<file path="config.mk">
export PLATFORM = asap7
export DESIGN_NAME = bit_slicer
export DESIGN_NICKNAME = d
export VERILOG_FILES = /design/src/rtl/bit_slicer.sv
export SDC_FILE = /design/constraint.sdc
export NUM_CORES = 1
export LEC_CHECK = 0
export ABC_AREA = 1
export BUFFER_PORTS_ARGS = -buffer_cell BUFx2_ASAP7_75t_R
export CORE_MARGIN = 1.5
export CORE_UTILIZATION = 40
export CORNER = BC
export DETAILED_ROUTE_END_ITERATION = 10
export HOLD_SLACK_MARGIN = 5.0
export PLACE_DENSITY_LB_ADDON = 0.1
export SLEW_MARGIN = 20
export SYNTH_ARGS = -nofsm -noshare
export SYNTH_HDL_FRONTEND = slang
export SYNTH_SLANG_ARGS = --single-unit
</file>
<file path="constraint.sdc">
# times in ps, capacitances in fF
create_clock -name clk -period 530 [get_ports clk]
set_input_delay 26.5 -clock clk [delete_from_list [all_inputs] [get_ports clk]]
set_output_delay 26.5 -clock clk [all_outputs]
set_load 0.5 [all_outputs]
</file>
<file path="src/rtl/bit_slicer.sv">
// Adaptive-threshold slicer with transition-based bit timing recovery.
// Emits one registered mid-bit decision (value, strobe, raw sample) per bit while locked.
module bit_slicer #(
  parameter int SPB       = 8,
  parameter int AVG_SH    = 6,
  parameter int TOL       = 1,
  parameter int ACQ_EDGES = 4,
  parameter int MAX_RUN   = 16
) (
  input  logic       clk,
  input  logic       rst,
  input  logic [7:0] din,
  input  logic       den,
  output logic [7:0] sout,
  output logic       bout,
  output logic       bvalid,
  output logic       locked,
  output logic [7:0] thr
);

  localparam int PW = $clog2(SPB);
  localparam int AW = 8 + AVG_SH;

  typedef enum logic {ACQ, LOCK} state_t;

  state_t        state_q, state_d;
  logic [AW-1:0] acc_q, acc_d;
  logic          s_prev_q, s_prev_d;
  logic [PW-1:0] ph_q, ph_d;
  logic [7:0]    ivl_q, ivl_d;
  logic [7:0]    run_q, run_d;
  logic [7:0]    gcnt_q, gcnt_d;
  logic [7:0]    sout_q, sout_d;
  logic          bout_q, bout_d;
  logic          bvalid_q, bvalid_d;

  logic          s_w, edge_w, mid_w, good_w;
  logic [8:0]    n_w;
  logic [PW-1:0] nmod_w;
  logic [7:0]    thr_w;

  assign thr_w  = acc_q[AVG_SH+7:AVG_SH];
  assign s_w    = (din > thr_w);
  assign edge_w = den && (s_w != s_prev_q);
  assign mid_w  = den && (ph_q == PW'(SPB/2));
  // SPB is a power of two, so the low bits of n are n mod SPB
  assign n_w    = {1'b0, ivl_q} + 9'd1;
  assign nmod_w = n_w[PW-1:0];
  assign good_w = (n_w >= 9'(SPB-TOL)) &&
                  ((nmod_w <= PW'(TOL)) || (nmod_w >= PW'(SPB-TOL)));

  always_comb begin
    state_d  = state_q;
    acc_d    = acc_q;
    s_prev_d = s_prev_q;
    ph_d     = ph_q;
    ivl_d    = ivl_q;
    run_d    = run_q;
    gcnt_d   = gcnt_q;
    sout_d   = sout_q;
    bout_d   = bout_q;
    bvalid_d = 1'b0;
    if (den) begin
      acc_d    = acc_q + AW'(din) - (acc_q >> AVG_SH);
      s_prev_d = s_w;
      ivl_d    = edge_w ? '0 : ((ivl_q == '1) ? ivl_q : ivl_q + 8'd1);
      ph_d     = edge_w ? PW'(1) : ph_q + PW'(1);
      if (edge_w)
        run_d = '0;
      else if (mid_w && (run_q != '1))
        run_d = run_q + 8'd1;

      if (state_q == ACQ) begin
        if (edge_w) begin
          if (!good_w)
            gcnt_d = '0;
          else if (gcnt_q + 8'd1 == 8'(ACQ_EDGES)) begin
            state_d = LOCK;
            gcnt_d  = '0;
          end else
            gcnt_d = gcnt_q + 8'd1;
        end
      end else if (mid_w && ({1'b0, run_q} + 9'd1 == 9'(MAX_RUN))) begin
        state_d = ACQ;
        gcnt_d  = '0;
      end

      if (mid_w && (state_q == LOCK)) begin
        bvalid_d = 1'b1;
        bout_d   = s_w;
        sout_d   = din;
      end
    end
  end

  always_ff @(posedge clk) begin
    if (rst) begin
      state_q  <= ACQ;
      acc_q    <= AW'(128) << AVG_SH;
      s_prev_q <= 1'b0;
      ph_q     <= '0;
      ivl_q    <= '0;
      run_q    <= '0;
      gcnt_q   <= '0;
      sout_q   <= '0;
      bout_q   <= 1'b0;
      bvalid_q <= 1'b0;
    end else begin
      state_q  <= state_d;
      acc_q    <= acc_d;
      s_prev_q <= s_prev_d;
      ph_q     <= ph_d;
      ivl_q    <= ivl_d;
      run_q    <= run_d;
      gcnt_q   <= gcnt_d;
      sout_q   <= sout_d;
      bout_q   <= bout_d;
      bvalid_q <= bvalid_d;
    end
  end

  assign sout   = sout_q;
  assign bout   = bout_q;
  assign bvalid = bvalid_q;
  assign locked = (state_q == LOCK);
  assign thr    = thr_w;

endmodule

</file>
==> impl_metrics.env, run 1 <==
export IMPL_status="complete, no violations"
export IMPL_insertion_delay_ps=48
export IMPL_start_util_pct=40.85
export IMPL_nets=531
export IMPL_cts_buffers=5
export IMPL_core_um2=143.7
export IMPL_wire_per_inst_um=1.719
export IMPL_ys_async_sr_fraction_pct=0
export IMPL_yosysSeqAreaShare_pct=26.33
export IMPL_seq_power_share_pct=23.9
export IMPL_tightest_slew_ps=189.5
export IMPL_vias_per_cell=6.151
export IMPL_cts_sinks=53
export IMPL_maxCapViolCount=0
export IMPL_drc=0
export IMPL_cts_clk_slew_worst_paths_ps=24
export IMPL_setup_worst_path_class="reg -> reg"
export IMPL_netSwitchingFraction_pct=42.57
export IMPL_cts_tree="built"
export IMPL_grt_pass1_wl_um=1708
export IMPL_port_buffers=29
export IMPL_grt_max_degree=32
export IMPL_rsz0062_at_grt="false"
export IMPL_yosys_warnings=1
export IMPL_drt_iter0_drc=62
export IMPL_arrival_ps=334
export IMPL_required_ps=566
export IMPL_first_pass_iters=4
export IMPL_n_antenna_cell=0
export IMPL_end_kind="register"
export IMPL_power_switching_uw=434.7
export IMPL_min_path_type="in -> reg"
export IMPL_p_per_area_nw_per_um2=16250
export IMPL_track_usage_pct=5.812
export IMPL_setup_violations=0
export IMPL_finClkSkew_ps=3.765
export IMPL_slew_violations=0
export IMPL_vdd_drop_max_v=0.003757
export IMPL_first_global_vias=3556
export IMPL_cp_max_fo=8
export IMPL_num_vias=3697
export IMPL_ant_nets=0
export IMPL_worst_slack_ps=232.6
export IMPL_syn2layout_area_growth_pct=7.079
export IMPL_synth_fp_nets=513
export IMPL_clock_power_share_pct=10.8
export IMPL_num_rows=44
export IMPL_power_leakage_uw=0.03993
export IMPL_cts_max_path_buffers=2
export IMPL_place_hpwl_um=788.6
export IMPL_grt_overflow=0
export IMPL_drive_gt1_share_pct=30.41
export IMPL_ys_flop_type="DFFHQNx1"
export IMPL_crit_path_start_kind="register"
export IMPL_dieHeight_um=15.11
export IMPL_syn_area_um2=58.70
export IMPL_routed_wl_um=1033
export IMPL_fmax_mhz=3362
export IMPL_fin_crit_ps=297.4
export IMPL_timing_final_crit_share_pct=56.11
export IMPL_power_uw=1021
export IMPL_io_pin_count=30
export IMPL_holdPathStages=3
export IMPL_ys_types=33
export IMPL_comb_power_share_pct=65.3
export IMPL_dieArea_um2=228.4
export IMPL_cts_max_level=2
export IMPL_die_w_um=15.11
export IMPL_setup_tns_final_ps=0
export IMPL_ys_seq_elements=53
export IMPL_reg2regPathDepth=9
export IMPL_gp_congestion=0.5394
export IMPL_syn_mean_instance_area_um2=0.1188
export IMPL_cts_setup_buffers=0
export IMPL_synth_cells=494
export IMPL_final_hold_violation_count=0
export IMPL_cts_root_buf="BUFx4"
export IMPL_slew_headroom_pct=40.77
export IMPL_pre_cts_slack_ps=210.4
export IMPL_p_int_uw=586.4
==> worst paths after layout <==
path                                       startpoint                     end  slack [ps]
worst min register to register  ivl_q[7]$_SDFFE_PP0P_   ivl_q[7]$_SDFFE_PP0P_          36
worst min-delay path                           din[0]    sout[0]$_SDFFE_PP0P_          10
worst max-delay path            acc_q[8]$_SDFFE_PP0P_  acc_q[12]$_SDFFE_PP0P_         233
worst max register to register  acc_q[8]$_SDFFE_PP0P_  acc_q[12]$_SDFFE_PP0P_         233
==> worst max-delay path: stages (launching register included) <==
cell      delay (ps)
DFFHQNx1          63
INVx1             32
FAx1              57
AND2x2            27
AO21x1            17
AO21x1            22
AO21x1            27
AOI21x1           12
XOR2x2            21
AOI21x1            8
==> synth_stat cells, types with 2 or more instances <==
master     n  area share (%)
XOR2x2    28             7.7
NAND2x1   31             4.6
OR4x1      5            0.87
XNOR2x2    9             2.5
NAND2x2    3            0.75
AND3x1    12             1.8
AND2x2    31             4.6
DFFHQNx1  53              26
AND2x4     2            0.50
AO21x1    27             4.0
OA211x2    3            0.60
NOR2x2     3            0.75
OAI21x1   33             6.6
OR2x2      4            0.60
BUFx4f     2            0.40
NOR2x1    46             6.9
INVx2      2            0.20
BUFx6f     7             1.7
XNOR2x1    4             1.2
BUFx2     18             2.2
INVx1     81             6.0
FAx1       8             2.8
NAND3x1   10             2.7
NOR3x1     2            0.55
AOI21x1   39             7.7
AND4x1     3            0.52
OA21x2    22             3.8
==> power groups by stage <==
| stage | combinational [uW] | sequential [uW] | clock [uW] |
|---|---|---|---|
| after floorplan | 661 | 227 | 0 |
| after global placement | 666 | 251 | 0 |
| after detailed placement | 668 | 251 | 0 |
| after CTS | 671 | 245 | 113 |
| after global routing | 700 | 248 | 117 |
| final | 666 | 244 | 111 |
==> sequential cells by signal, indices dropped and copies added, names as in the netlist <==
register,cells
acc_q,14
bvalid,1
s_prev_q,1
ph_q,3
locked,1
ivl_q,8
gcnt_q,8
run_q,8
sout,8
bout,1
==> metal layers <==
| metal | up-vias | track usage (%) | wire (um) |
|---|---|---|---|
| M6 | 0 | 0 | 0 |
| M5 | 0 | 1.788 | 25 |
| M1 | 1559 | - | - |
| M2 | 2026 | 14.38 | 500 |
| M4 | 17 | 1.673 | 54 |
| M7 | - | 0 | 0 |
| M3 | 95 | 10.46 | 454 |
==> placed cells by master, fill, tap and decap left out, types with 3 or more instances in the layout <==
cell and instances:
AND2x2 31, AND3x1 12, AND4x1 3, AO21x1 27
AOI21x1 39, BUFx2 38, BUFx4 5, DFFHQNx1 53
FAx1 8, INVx1 81, NAND2x1 31, NAND2x2 3
NAND3x1 10, NOR2x1 46, NOR2x2 3, OA211x2 3
OA21x2 22, OAI21x1 33, OR2x2 4, OR4x1 5
XNOR2x1 4, XNOR2x2 9, XOR2x2 28
==> cell type report <==
| class | instances | area, um^2 |
|---|---|---|
| Clock inverter | 1 | 0.3208 |
| Clock buffer | 7 | 1.064 |
| Tap cell | 88 | 2.566 |
| Sequential cell | 53 | 15.45 |
| Fill cell | 761 | 80.85 |
| Timing Repair Buffer | 39 | 2.858 |
| Inverter | 84 | 3.732 |
| Multi-Input combinational cell | 329 | 36.86 |
==> through the flow <==
| step | hold slack [ps] | area, um^2 | utilization (%) | instances |
|---|---|---|---|---|
| 2_1_floorplan | 32.07 | 58.70 | - | 494 |
| 3_3_place_gp | 34.41 | 60.81 | 42.32 | 584 |
| 3_5_place_dp | 34.46 | 60.81 | 42.32 | 584 |
| 4_1_cts | 8.657 | 62.85 | 43.74 | 601 |
| 5_1_grt | 8.101 | 62.85 | 43.74 | 601 |
| 6_report | 10.15 | 62.85 | 43.74 | 601 |
==> cells by family (layout without fill, tap and decap cells) <==
logic type | Yosys count | count (layout) | share of synthesized area, %
AOI/OAI and AO/OA | 125 | 125 | 23.00
xor gates and xnor gates | 41 | 41 | 11.30
adders and majority gates | 9 | 9 | 3.005
buffers and inverters | 112 | 131 | 10.88
DFF | 53 | 53 | 26.33
and+or+nand+nor | 154 | 154 | 25.48
==> what timing repair did <==
action                                 CTS  global route
gates resized for setup                  0             0
endpoints found under the hold margin   14             0
hold buffers                             9             0
Power figures use the tool's default switching activity.
==> run 2: changes to the inputs <==
==> constraint.sdc (replaced) <==
# times in ps, capacitances in fF
create_clock -name clk -period 292 [get_ports clk]
set_input_delay 14.6 -clock clk [delete_from_list [all_inputs] [get_ports clk]]
set_output_delay 14.6 -clock clk [all_outputs]
set_load 0.5 [all_outputs]
==> run 2 against run 1 <==
Design area up 1.7%. Setup slack worse by 210 ps. Via count up 3.4%. Register-to-register slack worse by 210 ps. Combinational power up 91%. Sequential share of layout area down 0.41 points. Die area unchanged. Non-clock buffer count up 20. Clock skew up 0.57 ps. Critical path type unchanged. Largest power group unchanged.
==> impl_metrics.env, run 2 (synthesized netlist as in run 1, its figures left out) <==
export IMPL_grt_max_degree=31
export IMPL_finClkSkew_ps=4.338
export IMPL_cts_max_level=2
export IMPL_dpl_cell_area_um2=61.69
export IMPL_wl_m2_um=515
export IMPL_rrSetupSlack_ps=22
export IMPL_status="complete, no violations"
export IMPL_min_path_type="in -> reg"
export IMPL_first_pass_iters=2
export IMPL_dieArea_um2=228.4
export IMPL_num_vias=3821
export IMPL_worstReg2RegStart="acc_q[6]$_SDFFE_PP0P_"
export IMPL_grt_overflow=0
export IMPL_track_usage_pct=5.790
export IMPL_syn2layout_area_growth_pct=8.892
export IMPL_tightest_slew_ps=82.32
export IMPL_final_common_cell="INVx1"
export IMPL_cts_setup_buffers=0
export IMPL_setup_worst_path_class="reg -> reg"
export IMPL_port_buffers=29
export IMPL_p_per_area_nw_per_um2=28760
export IMPL_final_hold_violation_count=0
export IMPL_dpl_cell_count=594
export IMPL_core_um2=143.7
export IMPL_reg2regPathDepth=9
export IMPL_grt_pass1_wl_um=1729
export IMPL_fin_crit_ps=269.7
export IMPL_stdcell_area_um2=63.92
export IMPL_crit_path_start_kind="register"
export IMPL_drive_gt1_share_pct=33.02
export IMPL_arrival_ps=307
export IMPL_cp_startpoint="acc_q[6]$_SDFFE_PP0P_"
export IMPL_vias_per_cell=6.153
export IMPL_timing_final_crit_share_pct=92.38
export IMPL_cts_tree="built"
export IMPL_fmax_mhz=3707
export IMPL_cts_root_buf="BUFx4"
export IMPL_m4WireLength_um=55
export IMPL_maxCapViolCount=0
export IMPL_setup_tns_final_ps=0
export IMPL_routed_wl_um=1041
export IMPL_die_w_um=15.11
export IMPL_rsz0062_at_grt="false"
export IMPL_ant_nets=0
export IMPL_wire_per_inst_um=1.676
export IMPL_fin_cells=621
export IMPL_layout_common_cells="INVx1 (81), DFFHQNx1 (53), BUFx2 (48)"
export IMPL_required_ps=329
export IMPL_n_antenna_cell=0
export IMPL_vdd_drop_max_v=0.008159
export IMPL_num_rows=44
export IMPL_r2r_end="acc_q[10]$_SDFFE_PP0P_"
export IMPL_dieHeight_um=15.11
export IMPL_end_kind="register"
export IMPL_highest_layer="M5"
export IMPL_cp_max_fo=5
export IMPL_gp_congestion=0.5496
export IMPL_postCtsHoldBufs=19
export IMPL_slew_violations=0
export IMPL_first_global_vias=3651
export IMPL_place_hpwl_um=791.2
export IMPL_drt_iter0_drc=53
export IMPL_start_util_pct=40.85
export IMPL_cts_max_path_buffers=2
export IMPL_drc=0
export IMPL_wl_m3_um=446
export IMPL_insertion_delay_ps=47
export IMPL_cts_resized=0
export IMPL_cts_sinks=53
export IMPL_postLayoutCoreUtil_pct=44.48
export IMPL_setup_violations=0
export IMPL_slew_headroom_pct=74.28
export IMPL_regMostFlops="acc_q"
export IMPL_cts_clk_slew_worst_paths_ps=24
export IMPL_nets=551
export IMPL_io_pin_count=30
export IMPL_power_leakage_uw=0.04089
export IMPL_cts_buffers=5
export IMPL_largest_reg_flops=14
export IMPL_holdWs_ps=5.645
export IMPL_crit_end="acc_q[10]$_SDFFE_PP0P_"
[run 2: worst min-delay path by stage]
stage / start / to / slack [ps] / cells after the start
after floorplan: din[4] / sout[4]$_SDFFE_PP0P_ / 20 / 1
after global placement: ivl_q[7]$_SDFFE_PP0P_ / ivl_q[7]$_SDFFE_PP0P_ / 35 / 1
after detailed placement: ivl_q[7]$_SDFFE_PP0P_ / ivl_q[7]$_SDFFE_PP0P_ / 35 / 1
after CTS: den / acc_q[2]$_SDFFE_PP0P_ / 5 / 3
after global routing: den / acc_q[2]$_SDFFE_PP0P_ / 5 / 3
final: den / acc_q[12]$_SDFFE_PP0P_ / 6 / 3
[run 2: power by group]
group          total [uW]  switching (uW)  internal [uW]
Sequential            405            48.9            357
Clock                 158             102           56.2
Combinational        1270             647            627
Total                1840             798           1040
[run 2: area by class of cell]
type / count / area [um^2]
fillers: 792 / 79.78
multi-input cells: 329 / 36.86
flip-flops and latches: 53 / 15.45
repair buffers: 59 / 4.461
inverters: 84 / 3.732
well taps: 88 / 2.566
clock buffers: 6 / 0.6269
clock inverters: 2 / 0.2187
[run 2: metal layers]
metal  vias up  GRT usage, %
M1        1596             -
M2        2109         14.61
M3         100         10.28
M4          16         1.898
M5           0         1.430
M6           0             0
M7           -             0
[run 2: worst max-delay path: stages, from the launching register on]
cell	delay [ps]
DFFHQNx1	59
FAx1	61
XOR2x2	30
INVx1	12
NOR2x1	12
AO21x1	17
AO21x1	25
AOI21x1	13
XOR2x2	22
AOI21x1	8
[run 2: per-stage QoR]
stage               total power [uW]  setup slack [ps]
finish                          1838             22.26
global placement                1693             20.84
detailed placement              1692             20.65
floorplan                       1613             20.86
CTS                             1853             21.98
global route                    1919             9.700
